### src/rtl/lsu_pkg.sv
// Shared encodings for the load/store unit: RV32I width codes, memory size codes, FSM states.
package lsu_pkg;

  localparam logic [2:0] F3_B  = 3'b000;
  localparam logic [2:0] F3_H  = 3'b001;
  localparam logic [2:0] F3_W  = 3'b010;
  localparam logic [2:0] F3_BU = 3'b100;
  localparam logic [2:0] F3_HU = 3'b101;

  localparam logic [2:0] SZ_B = 3'b000;
  localparam logic [2:0] SZ_H = 3'b001;
  localparam logic [2:0] SZ_W = 3'b010;

  typedef enum logic [2:0] {
    IDLE,
    ISSUE,
    ST_HI,
    LD_CAP,
    RESP
  } lsu_state_t;

  typedef struct packed {
    logic        we;
    logic [2:0]  funct3;
    logic [31:0] addr;
  } lsu_req_t;

  // Memory size code for a legal, unsplit store.
  function automatic logic [2:0] store_size(input logic [2:0] funct3);
    case (funct3)
      F3_H:    store_size = SZ_H;
      F3_W:    store_size = SZ_W;
      default: store_size = SZ_B;
    endcase
  endfunction

endpackage

### src/rtl/lsu_load_extract.sv
// Lane select plus sign/zero extension of an aligned memory word; purely combinational.
module lsu_load_extract
  import lsu_pkg::*;
(
  input  logic [31:0] rdata,
  input  logic [1:0]  offset,
  input  logic [2:0]  funct3,
  output logic [31:0] result
);

  logic [7:0]  byte_sel;
  logic [15:0] half_sel;

  always_comb begin
    case (offset)
      2'd0:    byte_sel = rdata[7:0];
      2'd1:    byte_sel = rdata[15:8];
      2'd2:    byte_sel = rdata[23:16];
      default: byte_sel = rdata[31:24];
    endcase
    half_sel = offset[1] ? rdata[31:16] : rdata[15:0];

    case (funct3)
      F3_B:    result = {{24{byte_sel[7]}}, byte_sel};
      F3_BU:   result = {24'b0, byte_sel};
      F3_H:    result = {{16{half_sel[15]}}, half_sel};
      F3_HU:   result = {16'b0, half_sel};
      default: result = rdata;
    endcase
  end

endmodule

### src/rtl/load_store_unit.sv
// Data-memory initiator; accept-to-response: load 3, store 2, split half store 3, error 1 cycle.
// One request in flight, req_ready only in IDLE; the response pulse has no backpressure.
module load_store_unit
  import lsu_pkg::*;
#(
  parameter int unsigned MEM_BYTES = 32000
) (
  input  logic        clk,
  input  logic        resetn,
  input  logic        req_valid,
  output logic        req_ready,
  input  logic        req_we,
  input  logic [2:0]  req_funct3,
  input  logic [31:0] req_addr,
  input  logic [31:0] req_wdata,
  output logic        rsp_valid,
  output logic [31:0] rsp_rdata,
  output logic        rsp_err,
  output logic        MemRead,
  output logic        MemWrite,
  output logic [2:0]  MemSize,
  output logic [31:0] A_Ram,
  output logic [31:0] WriteData,
  input  logic [31:0] ReadData
);

  lsu_state_t  state;
  lsu_req_t    req_q;
  logic [7:0]  wdata_hi;
  logic        req_err;
  logic [32:0] last_byte;
  logic [31:0] ld_data;
  logic        accept;
  logic        split_in;

  assign accept = req_valid && req_ready;
  // Memory only honours halfwords at offset 0, so offset-2 halfword stores go out as two bytes.
  assign split_in = (req_funct3 == F3_H) && req_addr[1];

  always_comb begin
    last_byte = {1'b0, req_addr} + ((req_funct3 == F3_W) ? 33'd3 : 33'd0);
    req_err   = 1'b0;
    case (req_funct3)
      F3_B, F3_BU: req_err = 1'b0;
      F3_H, F3_HU: req_err = req_addr[0];
      F3_W:        req_err = |req_addr[1:0];
      default:     req_err = 1'b1;
    endcase
    if (req_we && req_funct3[2]) req_err = 1'b1;
    if (last_byte >= 33'(MEM_BYTES)) req_err = 1'b1;
  end

  lsu_load_extract u_extract (
    .rdata  (ReadData),
    .offset (req_q.addr[1:0]),
    .funct3 (req_q.funct3),
    .result (ld_data)
  );

  always_ff @(posedge clk) begin
    if (!resetn) begin
      state     <= IDLE;
      req_q     <= '0;
      wdata_hi  <= '0;
      req_ready <= 1'b1;
      rsp_valid <= 1'b0;
      rsp_rdata <= '0;
      rsp_err   <= 1'b0;
      MemRead   <= 1'b0;
      MemWrite  <= 1'b0;
      MemSize   <= SZ_B;
      A_Ram     <= '0;
      WriteData <= '0;
    end else begin
      rsp_valid <= 1'b0;
      MemRead   <= 1'b0;
      MemWrite  <= 1'b0;
      case (state)
        IDLE: if (accept) begin
          req_q     <= '{we: req_we, funct3: req_funct3, addr: req_addr};
          wdata_hi  <= req_wdata[15:8];
          req_ready <= 1'b0;
          if (req_err) begin
            state     <= RESP;
            rsp_valid <= 1'b1;
            rsp_err   <= 1'b1;
            rsp_rdata <= '0;
          end else begin
            state <= ISSUE;
            if (req_we) begin
              MemWrite <= 1'b1;
              A_Ram    <= req_addr;
              if (split_in) begin
                MemSize   <= SZ_B;
                WriteData <= {24'b0, req_wdata[7:0]};
              end else begin
                MemSize   <= store_size(req_funct3);
                WriteData <= req_wdata;
              end
            end else begin
              MemRead <= 1'b1;
              MemSize <= SZ_W;
              A_Ram   <= {req_addr[31:2], 2'b00};
            end
          end
        end
        ISSUE: begin
          if (!req_q.we) begin
            state <= LD_CAP;
          end else if ((req_q.funct3 == F3_H) && req_q.addr[1]) begin
            state     <= ST_HI;
            MemWrite  <= 1'b1;
            MemSize   <= SZ_B;
            A_Ram     <= req_q.addr + 32'd1;
            WriteData <= {24'b0, wdata_hi};
          end else begin
            state     <= RESP;
            rsp_valid <= 1'b1;
            rsp_err   <= 1'b0;
            rsp_rdata <= '0;
          end
        end
        ST_HI: begin
          state     <= RESP;
          rsp_valid <= 1'b1;
          rsp_err   <= 1'b0;
          rsp_rdata <= '0;
        end
        LD_CAP: begin
          state     <= RESP;
          rsp_valid <= 1'b1;
          rsp_err   <= 1'b0;
          rsp_rdata <= ld_data;
        end
        RESP: begin
          state     <= IDLE;
          req_ready <= 1'b1;
        end
        default: begin
          state     <= IDLE;
          req_ready <= 1'b1;
        end
      endcase
    end
  end

endmodule

### config.mk
export PLATFORM = ihp-sg13g2
export DESIGN_NAME = load_store_unit
export DESIGN_NICKNAME = d
export VERILOG_FILES = /design/src/rtl/lsu_pkg.sv /design/src/rtl/lsu_load_extract.sv /design/src/rtl/load_store_unit.sv
export SDC_FILE = /design/constraint.sdc
export NUM_CORES = 1
export LEC_CHECK = 0
export BUFFER_PORTS_ARGS = -buffer_cell sg13g2_buf_2
export CORE_AREA = 20 20 199 202
export DETAILED_ROUTE_END_ITERATION = 8
export DIE_AREA = 0 0 219 222
export PLACE_DENSITY = 0.79
export SYNTH_ARGS = -nofsm -noshare
export SYNTH_HDL_FRONTEND = slang
export SYNTH_SLANG_ARGS = --single-unit
### constraint.sdc
create_clock -name clk -period 1.44 [get_ports clk]
set_clock_uncertainty 0.05 [all_clocks]
set_input_delay 0.216 -clock clk [delete_from_list [all_inputs] [get_ports clk]]
set_output_delay 0.216 -clock clk [all_outputs]
set_load 0.005 [all_outputs]
# Word-level counts from Yosys, hierarchy flattened
# Index checks and enable logic that the tools add are counted.
[word_totals] reg_bits=151 in_bits=103 wordCells=120
[op_classes] n_addsub=2 order_cmp=1 n_eq_ne=19 muxes=57 bitwise_logic=4 n_reduce_logical=23
[ops] cell="32-bit 2-to-1 mux" n=14
[ops] cell="32-bit one-hot mux with 4 select lines" n=2
[ops] cell="32-bit one-hot mux with 2 select lines" n=2
[ops] cell="32-bit by 2-bit adder with 33-bit output" n=1
[ops] cell="33-bit by 15-bit greater-or-equal comparator with 1-bit output (second input constant)" n=1
[ops] cell="32-bit by 1-bit adder with 32-bit output (second input constant)" n=1
[ops] cell="3-bit 2-to-1 mux" n=9
[ops] cell="8-bit one-hot mux with 3 select lines" n=1
[ops] cell="1-bit 2-to-1 mux" n=17
[ops] cell="16-bit 2-to-1 mux" n=1
[ops] cell="5-bit AND reduction" n=3
[ops] cell="2-bit inequality test (second input constant)" n=7
[ops] cell="3-bit == test (second input constant)" n=4
[ops] cell="3-bit by 1-bit == test with 1-bit output (second input constant)" n=3
[ops] cell="3-bit by 2-bit == test with 1-bit output (second input constant)" n=3
[ops] cell="3-bit zero test" n=3
[ops] cell="1-bit one-hot mux with 3 select lines" n=3
[ops] cell="3-bit one-hot mux with 3 select lines" n=1
[ops] cell="2-bit OR reduction" n=4
[ops] cell="2-bit 2-to-1 mux" n=3
[ops] cell="3-bit one-hot mux with 2 select lines" n=1
[ops] cell="6-bit AND reduction" n=1
[ops] cell="1-bit logical AND" n=4
[ops] cell="1-bit inverter" n=4
[ops] cell="other kinds (11)" n=13

# Longest topological paths before layout
# Gate-level depths: netlist of the first run.
[depth] depth_word=8 mapped_depth=10 ltp_nobuf=6

# Hierarchy
# From an unflattened synthesis of the first run, not the netlist that was laid out.
[unflattened] hier_cells=949 area_unflattened_um2=16341.5
[by_module_without_submodules] module="load_store_unit" n_inst=1 cells_per_inst=809 area_per_inst_um2=14874.5
[by_module_without_submodules] module="lsu_load_extract" n_inst=1 cells_per_inst=140 area_per_inst_um2=1467.1

# Worst setup path before layout of the first run
# Ideal clock, no wire load.
[synth_timing] path_kind="input-to-reg" from="input port req_addr[12]" to="register WriteData[3]" arrival_ps=1329 required_time_ps=1268 path_slack_ps=-61 cell_stages=8 path_cell_list="and2_2 nand4_1 nor4_2 mux2_2 o21ai_1 buf_8 buf_16 mux2_1"
[synth_between] elab_chain_len=5
[synth_lines] item="from (decl)" line_no="load_store_unit.sv:14" source="input logic [31:0] req_addr,"
[synth_lines] item="32-bit by 2-bit adder with 33-bit output" line_no="load_store_unit.sv:41" source="last_byte = {1'b0, req_addr} + ((req_funct3 == F3_W) ? 33'd3 : 33'd0);"
[synth_lines] item="33-bit by 15-bit greater-or-equal comparator with 1-bit output" line_no="load_store_unit.sv:50" source="if (last_byte >= 33'(MEM_BYTES)) req_err = 1'b1;"
[synth_lines] item="1-bit 2-to-1 mux" line_no="load_store_unit.sv:50"
[synth_lines] item="2-bit inequality test (no line)"
[synth_lines] item="6-bit AND reduction (no line)"
[synth_lines] item="to (signal assigned)" line_no="load_store_unit.sv:95" source="WriteData <= {24'b0, req_wdata[7:0]};"
[synth_lines] item="to (signal assigned)" line_no="load_store_unit.sv:98" source="WriteData <= req_wdata;"
[synth_lines] item="to (signal assigned)" line_no="load_store_unit.sv:115" source="WriteData <= {24'b0, wdata_hi};"
[synth_lines] item="to (decl)" line_no="load_store_unit.sv:23" source="output logic [31:0] WriteData,"
# No other way between the ends.
# A chain may end at the register's enable or synchronous reset.

# Worst setup path in the final report of the first run
[layout_timing] from="register req_q[2] in the netlist's numbering" to="register A_Ram[31]"
[layout_between] elab_chain_len=4
[layout_lines] item="from (decl)" line_no="load_store_unit.sv:28" source="lsu_req_t req_q;"
[layout_lines] item="from (signal assigned)" line_no="load_store_unit.sv:80" source="req_q <= '{we: req_we, funct3: req_funct3, addr: req_addr};"
[layout_lines] item="32-bit by 1-bit adder with 32-bit output" line_no="load_store_unit.sv:114" source="A_Ram <= req_q.addr + 32'd1;"
[layout_lines] item="32-bit 2-to-1 mux" line_no="load_store_unit.sv:110" source="end else if ((req_q.funct3 == F3_H) && req_q.addr[1]) begin"
[layout_lines] item="32-bit 2-to-1 mux" line_no="load_store_unit.sv:108" source="if (!req_q.we) begin"
[layout_lines] item="32-bit one-hot mux with 2 select lines" line_no="load_store_unit.sv:78" source="case (state)"
[layout_lines] item="to (signal assigned)" line_no="load_store_unit.sv:92" source="A_Ram <= req_addr;"
[layout_lines] item="to (signal assigned)" line_no="load_store_unit.sv:103" source="A_Ram <= {req_addr[31:2], 2'b00};"
[layout_lines] item="to (signal assigned)" line_no="load_store_unit.sv:114"
[layout_lines] item="to (decl)" line_no="load_store_unit.sv:22" source="output logic [31:0] A_Ram,"
# No other way between the ends. The select of a mux whose other input is x is not followed.

==> results of run 1 <==
-- power by group --
part           internal, mW  switching (mW)  total (mW)
Sequential             5.76          0.0457        5.81
Clock                  3.31            1.48        4.79
Combinational         0.358           0.489       0.848
-- synthesized netlist by cell type, drive strengths merged, types with 6 or more instances --
| library cell | n |
|---|---|
| xor2 | 7 |
| inv | 38 |
| nor2 | 48 |
| a22oi | 15 |
| nand3 | 10 |
| o21ai | 73 |
| nor4 | 15 |
| nand2 | 155 |
| a221oi | 11 |
| nor2b | 12 |
| nor3 | 26 |
| and2 | 124 |
| mux2 | 73 |
| xnor2 | 18 |
| dfrbpq | 150 |
| a21o | 6 |
| buf | 85 |
| a21oi | 87 |
| nand2b | 9 |
| nand4 | 14 |
-- final cells by class --
| cell class | instances | area [um^2] | share of cell area |
|---|---|---|---|
| Inverter | 38 | 207 | 0.00958 |
| Clock inverter | 10 | 54.4 | 0.00252 |
| Multi-Input combinational cell | 721 | 7490 | 0.347 |
| Timing Repair Buffer | 412 | 3890 | 0.180 |
| Clock buffer | 49 | 1500 | 0.0697 |
| Sequential cell | 150 | 7350 | 0.340 |
| Tie cell | 151 | 1100 | 0.0508 |
-- cell families (layout without fill, tap and decap cells) --
family          count (synthesis)  count (layout)
flops                         150             150
mux                            74              74
compound gates                192             192
simple gates                  430             430
xor+xnor                       25              25
other cells                     2             151
buf+inv                       123             509
-- tightest hold or removal path, stage by stage --
cell,delay (ns)
buf_2,0.07
buf_1,0.06
nand2_1,0.03
a21oi_1,0.05
-- repair_timing --
action	in CTS	in global routing
endpoints found under the hold margin	10	0
hold buffers	10	0
pin swaps	10	14
gates resized for setup	7	26
setup buffers	1	5
setup endpoints to repair	45	88
-- metrics by stage --
stage	util	hold WS, ns	setup TNS [ns]	setup slack (ns)
after floorplan	-	0.223	0	0.000674
after global placement	0.619	0.226	-20.12	-0.300
after detailed placement	0.619	0.230	-24.87	-0.339
after CTS	0.675	0.0312	-0.132	-0.0264
after global routing	0.681	0.0293	-1.29	-0.134
final	0.681	0.0521	-0.234	-0.0610
-- flip-flops by register name (all words and copies together) (netlist names) --
register	count
req_q	36
A_Ram	32
WriteData	32
rsp_rdata	32
wdata_hi	8
state	3
MemSize	2
MemRead	1
MemWrite	1
req_ready	1
rsp_err	1
rsp_valid	1
-- layer usage --
layer	global-route usage	part of all wire	vias to the layer above
Metal2	0.251	0.54	3683
Metal5	0	0.00011	-
Metal1	-	-	4378
Metal3	0.154	0.43	192
Metal4	0.00580	0.031	2
-- how the worst min path moves through the flow --
stage                     to  slack [ns]  cells past startpoint
5_1_grt        WriteData[19]        0.03                      3
6_report           req_q[26]        0.05                      4
3_5_place_dp         rsp_err        0.23                      2
3_3_place_gp         rsp_err        0.23                      2
2_1_floorplan        rsp_err        0.22                      2
4_1_cts            req_q[26]        0.03                      4
==> metrics.yaml, run 1 <==
outcome:
  status: "finished with violations"
  violations: "fanout limit, setup timing"
timing:
  rsz0062_at_grt: "yes"
  finalHoldViolCount: 0
  finalCritPeriodShare: 1.04
  setup_viol: 10
  drv_fanout: 1
  max_slew_margin: 0.892
  tightest_slew_ns: 0.272
  period_minus_slack_ns: 1.50
  setup_ws_ns: -0.0610
  max_freq_ghz: 0.666
  maxSlewViolCount: 0
setup_path:
  worst-setup-path-type: "reg -> reg"
  worstPathRequired_ns: 1.64
  start_kind: "register"
  r2r_slack_ns: -0.06
  cp-end-kind: "register"
  worstPathCellList: "nand4_1 > or4_1 > buf_8 > buf_4 > nor4_2 > and3_1 > nor3_1 > mux2_1"
  crit_path_top_delay_cell: "or4_1"
  path_max_fanout: 8
  r2r_start: "req_q[2]"
  path_delay_family: "simple AND/OR/NAND/NOR gates"
  arrival_ns: 1.70
  path_buf_inv: 2
  r2r_cells: 8
  cp.depth: 8
  crit_start: "req_q[2]"
  max_stage_delay_ns: 0.29
  cp-endpoint: "A_Ram[31]"
  worstReg2RegEnd: "A_Ram[31]"
yosys:
  ys_types: 38
  synthMuxAreaShare: 0.0857
  yosys.area_share.simple: 0.239
  syn_avg_cell_area_um2: 16.1
  synthFlopType: "dfrbpq_1"
  synth_seq_cells: 150
  synth_area_leaders: "dfrbpq_1, mux2_1, nand2_1"
  synth_comb_area_leader: "simple AND/OR/NAND/NOR gates"
  synth_compound_area_frac: 0.116
  yosysTopAreaCell: "dfrbpq_1"
  syn_area_um2: 16000
  yosysWarningCount: 1
  syn_inst: 996
  synth_top_cell_area_share: 0.459
  seq_area_frac_synth: 0.459
  synth_xor_area_frac: 0.0227
min_path:
  min_from: "req_addr[26]"
  hp-class: "in -> reg"
routing:
  drt_iter0_drc: 361
  first_pass_iters: 4
  drc: 0
  ant_nets: 0
  finalWirelength_um: 37200
  wl_per_cell_um: 24.3
  wl_metal2_um: 20000
  wl_metal4_um: 1160
  dr_wl_metal3_um: 16000
  num_vias: 8255
  viasPerCell: 5.39
final_layout:
  drive_gt1_frac: 0.226
  layout.cells.non_filler: 1531
  fin_area_um2: 21600
  final_cell_mix: "buf_2, nand2_1, tiehi, dfrbpq_1, buf_1"
  area_growth_pct: 34.9
  fill_cells: 1557
  antenna_cells: 0
  mostFrequentLayoutCell: "buf_2"
  num-nets-final: 1626
power:
  powerDensity_nw_per_um2: 530
  peakVddDrop_uv: 10900
  p_leak_nw: 779
  finalPower_mw: 11.4
clock_network:
  h-tree-depth: 5
  clk_latency_ns: 0.37
  cts_buffer_depth: 3
  clkTransAtPathRegs_ns: 0.03
  tritoncts: "built"
  clock_sinks: 150
  cts_inserted_buffers: 49
  cts_root_buffer: "buf_8"
placed_design:
  dp_hpwl_um: 29800
  dp_cells: 1456
  port_buffers: 205
  gp_congestion: 0.575
  dpl-instance-area_um2: 19600
grt:
  grt_pass1_vias: 8512
  grt_pass1_wl_um: 56500
  grt_util_all_layers: 0.0997
  grt_max_degree: 17
  antenna_found_initial: 0
  overflow: 0
die:
  dieArea_um2: 48600
  dieHeight_um: 222
  die_w_um: 219
  core.rowCount: 47
  initial_utilization: 0.505
  pin_count: 207
  core_um2: 31700
  well_tap_count: 0
run:
  drv_cap: 0
No activity file was read; power rests on OpenSTA's default activity.
==> inputs of run 2 (changes only) <==
--- a/config.mk
+++ b/config.mk
@@ -5,11 +5,12 @@
 export SDC_FILE = /design/constraint.sdc
 export NUM_CORES = 1
 export LEC_CHECK = 0
+export ABC_AREA = 1
 export BUFFER_PORTS_ARGS = -buffer_cell sg13g2_buf_2
-export CORE_AREA = 20 20 199 202
+export CORE_AREA = 20 20 191 194
 export DETAILED_ROUTE_END_ITERATION = 8
-export DIE_AREA = 0 0 219 222
-export PLACE_DENSITY = 0.79
+export DIE_AREA = 0 0 211 214
+export PLACE_DENSITY = 0.78
 export SYNTH_ARGS = -nofsm -noshare
 export SYNTH_HDL_FRONTEND = slang
 export SYNTH_SLANG_ARGS = --single-unit
==> run 2 against run 1 <==
Net effect:
- the flow still finishes with violations (fanout limit, setup timing)
- clock power decreased by 0.8%
- cell count is 0.52% higher
- maximum frequency fell by 19%
- highest routed layer is now Metal4
==> metrics.yaml, run 2 <==
outcome:
  status: "finished with violations"  # unchanged
  violations: "fanout limit, setup timing"  # unchanged
grt:
  grt_util_all_layers: 0.108  # was 0.0997
  grt_max_degree: 17  # unchanged
  grt_pass1_vias: 8414  # was 8512
  antenna_found_initial: 0  # unchanged
  grt_pass1_wl_um: 56200  # was 56500 um
  overflow: 0  # unchanged
routing:
  first_pass_iters: 4  # unchanged
  wl_per_cell_um: 24.1  # was 24.3 um
  viasPerCell: 5.50  # was 5.39
  num_vias: 8462  # was 8255
  drc: 0  # unchanged
  drt_iter0_drc: 552  # was 361
  dr_wl_metal3_um: 15800  # was 16000 um
  ant_nets: 0  # unchanged
  wl_metal2_um: 19300  # was 20000 um
  wl_metal4_um: 1940  # was 1160 um
  finalWirelength_um: 37000  # was 37200 um
placed_design:
  dpl-instance-area_um2: 18600  # was 19600 um^2
  port_buffers: 205  # unchanged
  dp_hpwl_um: 29000  # was 29800 um
  gp_congestion: 0.568  # was 0.575
die:
  dieHeight_um: 214  # was 222 um
  initial_utilization: 0.487  # was 0.505
  dieArea_um2: 45200  # was 48600 um^2
  die_w_um: 211  # was 219 um
  core.rowCount: 45  # was 47
  well_tap_count: 0  # unchanged
  core_um2: 29000  # was 31700 um^2
  pin_count: 207  # unchanged
yosys:
  synth_comb_area_leader: "compound AO/OA/AOI/OAI gates"  # was simple AND/OR/NAND/NOR gates
  synth_top_cell_area_share: 0.521  # was 0.459
  synthMuxAreaShare: 0.00771  # was 0.0857
  seq_area_frac_synth: 0.521  # was 0.459
  yosysWarningCount: 1  # unchanged
  yosysTopAreaCell: "dfrbpq_1"  # unchanged
  synth_xor_area_frac: 0.00720  # was 0.0227
  synth_seq_cells: 150  # unchanged
  syn_area_um2: 14100  # was 16000 um^2
  synth_compound_area_frac: 0.237  # was 0.116
  synth_most_common_cell: "a21oi_1"  # was nand2_1
  synth_common_cells: "a21oi_1, dfrbpq_1, o21ai_1"  # was nand2_1, dfrbpq_1, and2_1
  synth_area_leaders: "dfrbpq_1, a21oi_1, o21ai_1"  # was dfrbpq_1, mux2_1, nand2_1
  syn_inst: 930  # was 996
  synthFlopType: "dfrbpq_1"  # unchanged
  syn_avg_cell_area_um2: 15.2  # was 16.1 um^2
  yosys.area_share.simple: 0.154  # was 0.239
  ys_types: 30  # was 38
timing:
  finalCritPeriodShare: 1.29  # was 1.04
  finalHoldViolCount: 0  # unchanged
  period_minus_slack_ns: 1.86  # was 1.50 ns
  setup_ws_ns: -0.424  # was -0.0610 ns
  setup_viol: 89  # was 10
  max_slew_margin: 0.903  # was 0.892
  tightest_slew_ns: 0.243  # was 0.272 ns
  rsz0062_at_grt: "yes"  # unchanged
  max_freq_ghz: 0.536  # was 0.666 GHz
  drv_fanout: 1  # unchanged
  maxSlewViolCount: 0  # unchanged
setup_path:
  crit_top_cell: "nand4_1"
  worstPathRequired_ns: 1.64  # about the same
  r2r_cells: 15  # was 8
  crit_path_top_delay_cell: "dfrbpq_2"  # was or4_1
  worstPathCellList: "nand2_2 > nor2_2 > nand4_1 > buf_2 > nor3_2 > nand4_1 > buf_2 > nor3_2 > nand4_1 > nor3_2 > buf_1 > nand4_1 > nand3_1 > nand2_1 > a21oi_2"  # was nand4_1 > or4_1 > buf_8 > buf_4 > nor4_2 > and3_1 > nor3_1 > mux2_1
  path_max_fanout: 5  # was 8
  max_stage_delay_ns: 0.19  # was 0.29 ns
  arrival_ns: 2.06  # was 1.70 ns
  cp-end-kind: "register"  # unchanged
  worst-setup-path-type: "reg -> reg"  # unchanged
  start_kind: "register"  # unchanged
clock_network:
  cts_root_buffer: "buf_8"  # unchanged
  clock_sinks: 150  # unchanged
  clk_latency_ns: 0.37  # about the same
  cts_inserted_buffers: 49  # unchanged
  clkTransAtPathRegs_ns: 0.03  # about the same
  h-tree-depth: 5  # unchanged
  tritoncts: "built"  # unchanged
  cts_buffer_depth: 3  # unchanged
final_layout:
  final_cell_mix: "buf_2, buf_1, a21oi_1, tiehi, dfrbpq_1"  # was buf_2, nand2_1, tiehi, dfrbpq_1, buf_1
  mostFrequentLayoutCell: "buf_2"  # unchanged
  multiInputGateArea_um2: 5850  # was 7490 um^2
  fin_util: 0.717  # was 0.681
  drive_gt1_frac: 0.229  # was 0.226
  largest_register_ffs: 36  # unchanged
  largest-register: "req_q"  # unchanged
  final-seq-area_um2: 7360  # was 7350 um^2
  antenna_cells: 0  # unchanged
  fin_area_um2: 20800  # was 21600 um^2
  area_growth_pct: 47.3  # was 34.9%
  num-nets-final: 1634  # was 1626
  fill_cells: 1400  # was 1557
power:
  p_seq_frac: 0.500  # was 0.507
  peakVddDrop_uv: 16100  # was 10900 uV
  p_int_mw: 9.92  # was 9.43 mW
  swShare: 0.188  # was 0.176
  p_leak_nw: 653  # was 779 nW
  p_sw_mw: 2.30  # was 2.01 mW
  power_frac_comb: 0.111  # was 0.074
  powerDensity_nw_per_um2: 588  # was 530 nW/um^2
  power.share.clock: 0.389  # was 0.419
min_path:
  hp-class: "in -> reg"  # unchanged
  whs_path_depth: 3  # was 4
run:
  drv_cap: 0  # unchanged
[run 2: worst max-delay path: cells and delay by family, from the launching register on]
kind / cells / cell delay [ns]
AO/OA/AOI/OAI: 1 / 0.06
buffers and inverters: 3 / 0.33
flip-flops: 1 / 0.19
AND/OR/NAND/NOR: 11 / 1.09
[run 2: layer usage]
metal / track usage / share of wire / up-vias
Metal2: 0.282 / 0.52 / 3762
Metal5: 0 / 0 / -
Metal4: 0.00348 / 0.052 / 0
Metal1: - / - / 4391
Metal3: 0.162 / 0.43 / 309
[run 2: cell families (layout without fill, tap and decap cells)]
logic type                Yosys count  in the layout
and+or+nand+nor                   247            247
buffers and inverters             161            621
DFF                               150            150
muxes                               6              6
other                               2            151
xor gates and xnor gates            7              7
AOI/OAI and AO/OA                 357            357
[run 2: repair_timing]
| action | 4_1_cts | 5_1_grt |
|---|---|---|
| setup buffers | 7 | 5 |
| endpoints found under the hold margin | 28 | 0 |
| hold buffers | 26 | 0 |
| gates resized for setup | 21 | 19 |
| pin swaps | 7 | 9 |
| cloned | 0 | 0 |
| endpoints found under the setup margin | 97 | 140 |
[run 2: final timing paths]
kind                              startpoint  slack, ns            to
worst max-delay path                req_q[1]      -0.42     A_Ram[29]
worst min-delay path            req_wdata[6]       0.02  WriteData[6]
worst max register to register      req_q[1]      -0.42     A_Ram[29]
worst min register to register   wdata_hi[2]       0.24   wdata_hi[2]
[run 2: layout make-up]
cell class / count / share of cell area
clock buffers: 49 / 0.0724
clock inverters: 10 / 0.00262
inverters: 95 / 0.0257
multi-input cells: 617 / 0.281
flip-flops and latches: 150 / 0.354
tie cells: 151 / 0.0527
repair buffers: 467 / 0.211
[run 2: power groups by stage]
stage | clock network, mW | logic [mW] | registers, mW
finish | 4.75 | 1.36 | 6.11
global route | 5.00 | 1.50 | 6.12
CTS | 4.80 | 1.33 | 6.11
detailed placement | 0 | 1.26 | 6.15
global placement | 0 | 1.23 | 6.14
floorplan | 0 | 0.699 | 6.13
[run 2: metrics by stage]
| stage | worst slack, ns | setup TNS [ns] | instances | hold slack (ns) | power [mW] |
|---|---|---|---|---|---|
| finish | -0.424 | -13.83 | 1539 | 0.0214 | 12.2 |
| CTS | -0.412 | -13.54 | 1537 | 0.00220 | 12.2 |
| global route | -0.631 | -26.27 | 1539 | 0.00857 | 12.6 |
| floorplan | -0.448 | -12.73 | 1079 | 0.219 | 6.83 |
| detailed placement | -0.446 | -36.58 | 1447 | 0.235 | 7.41 |
| global placement | -0.370 | -30.97 | 1447 | 0.233 | 7.37 |
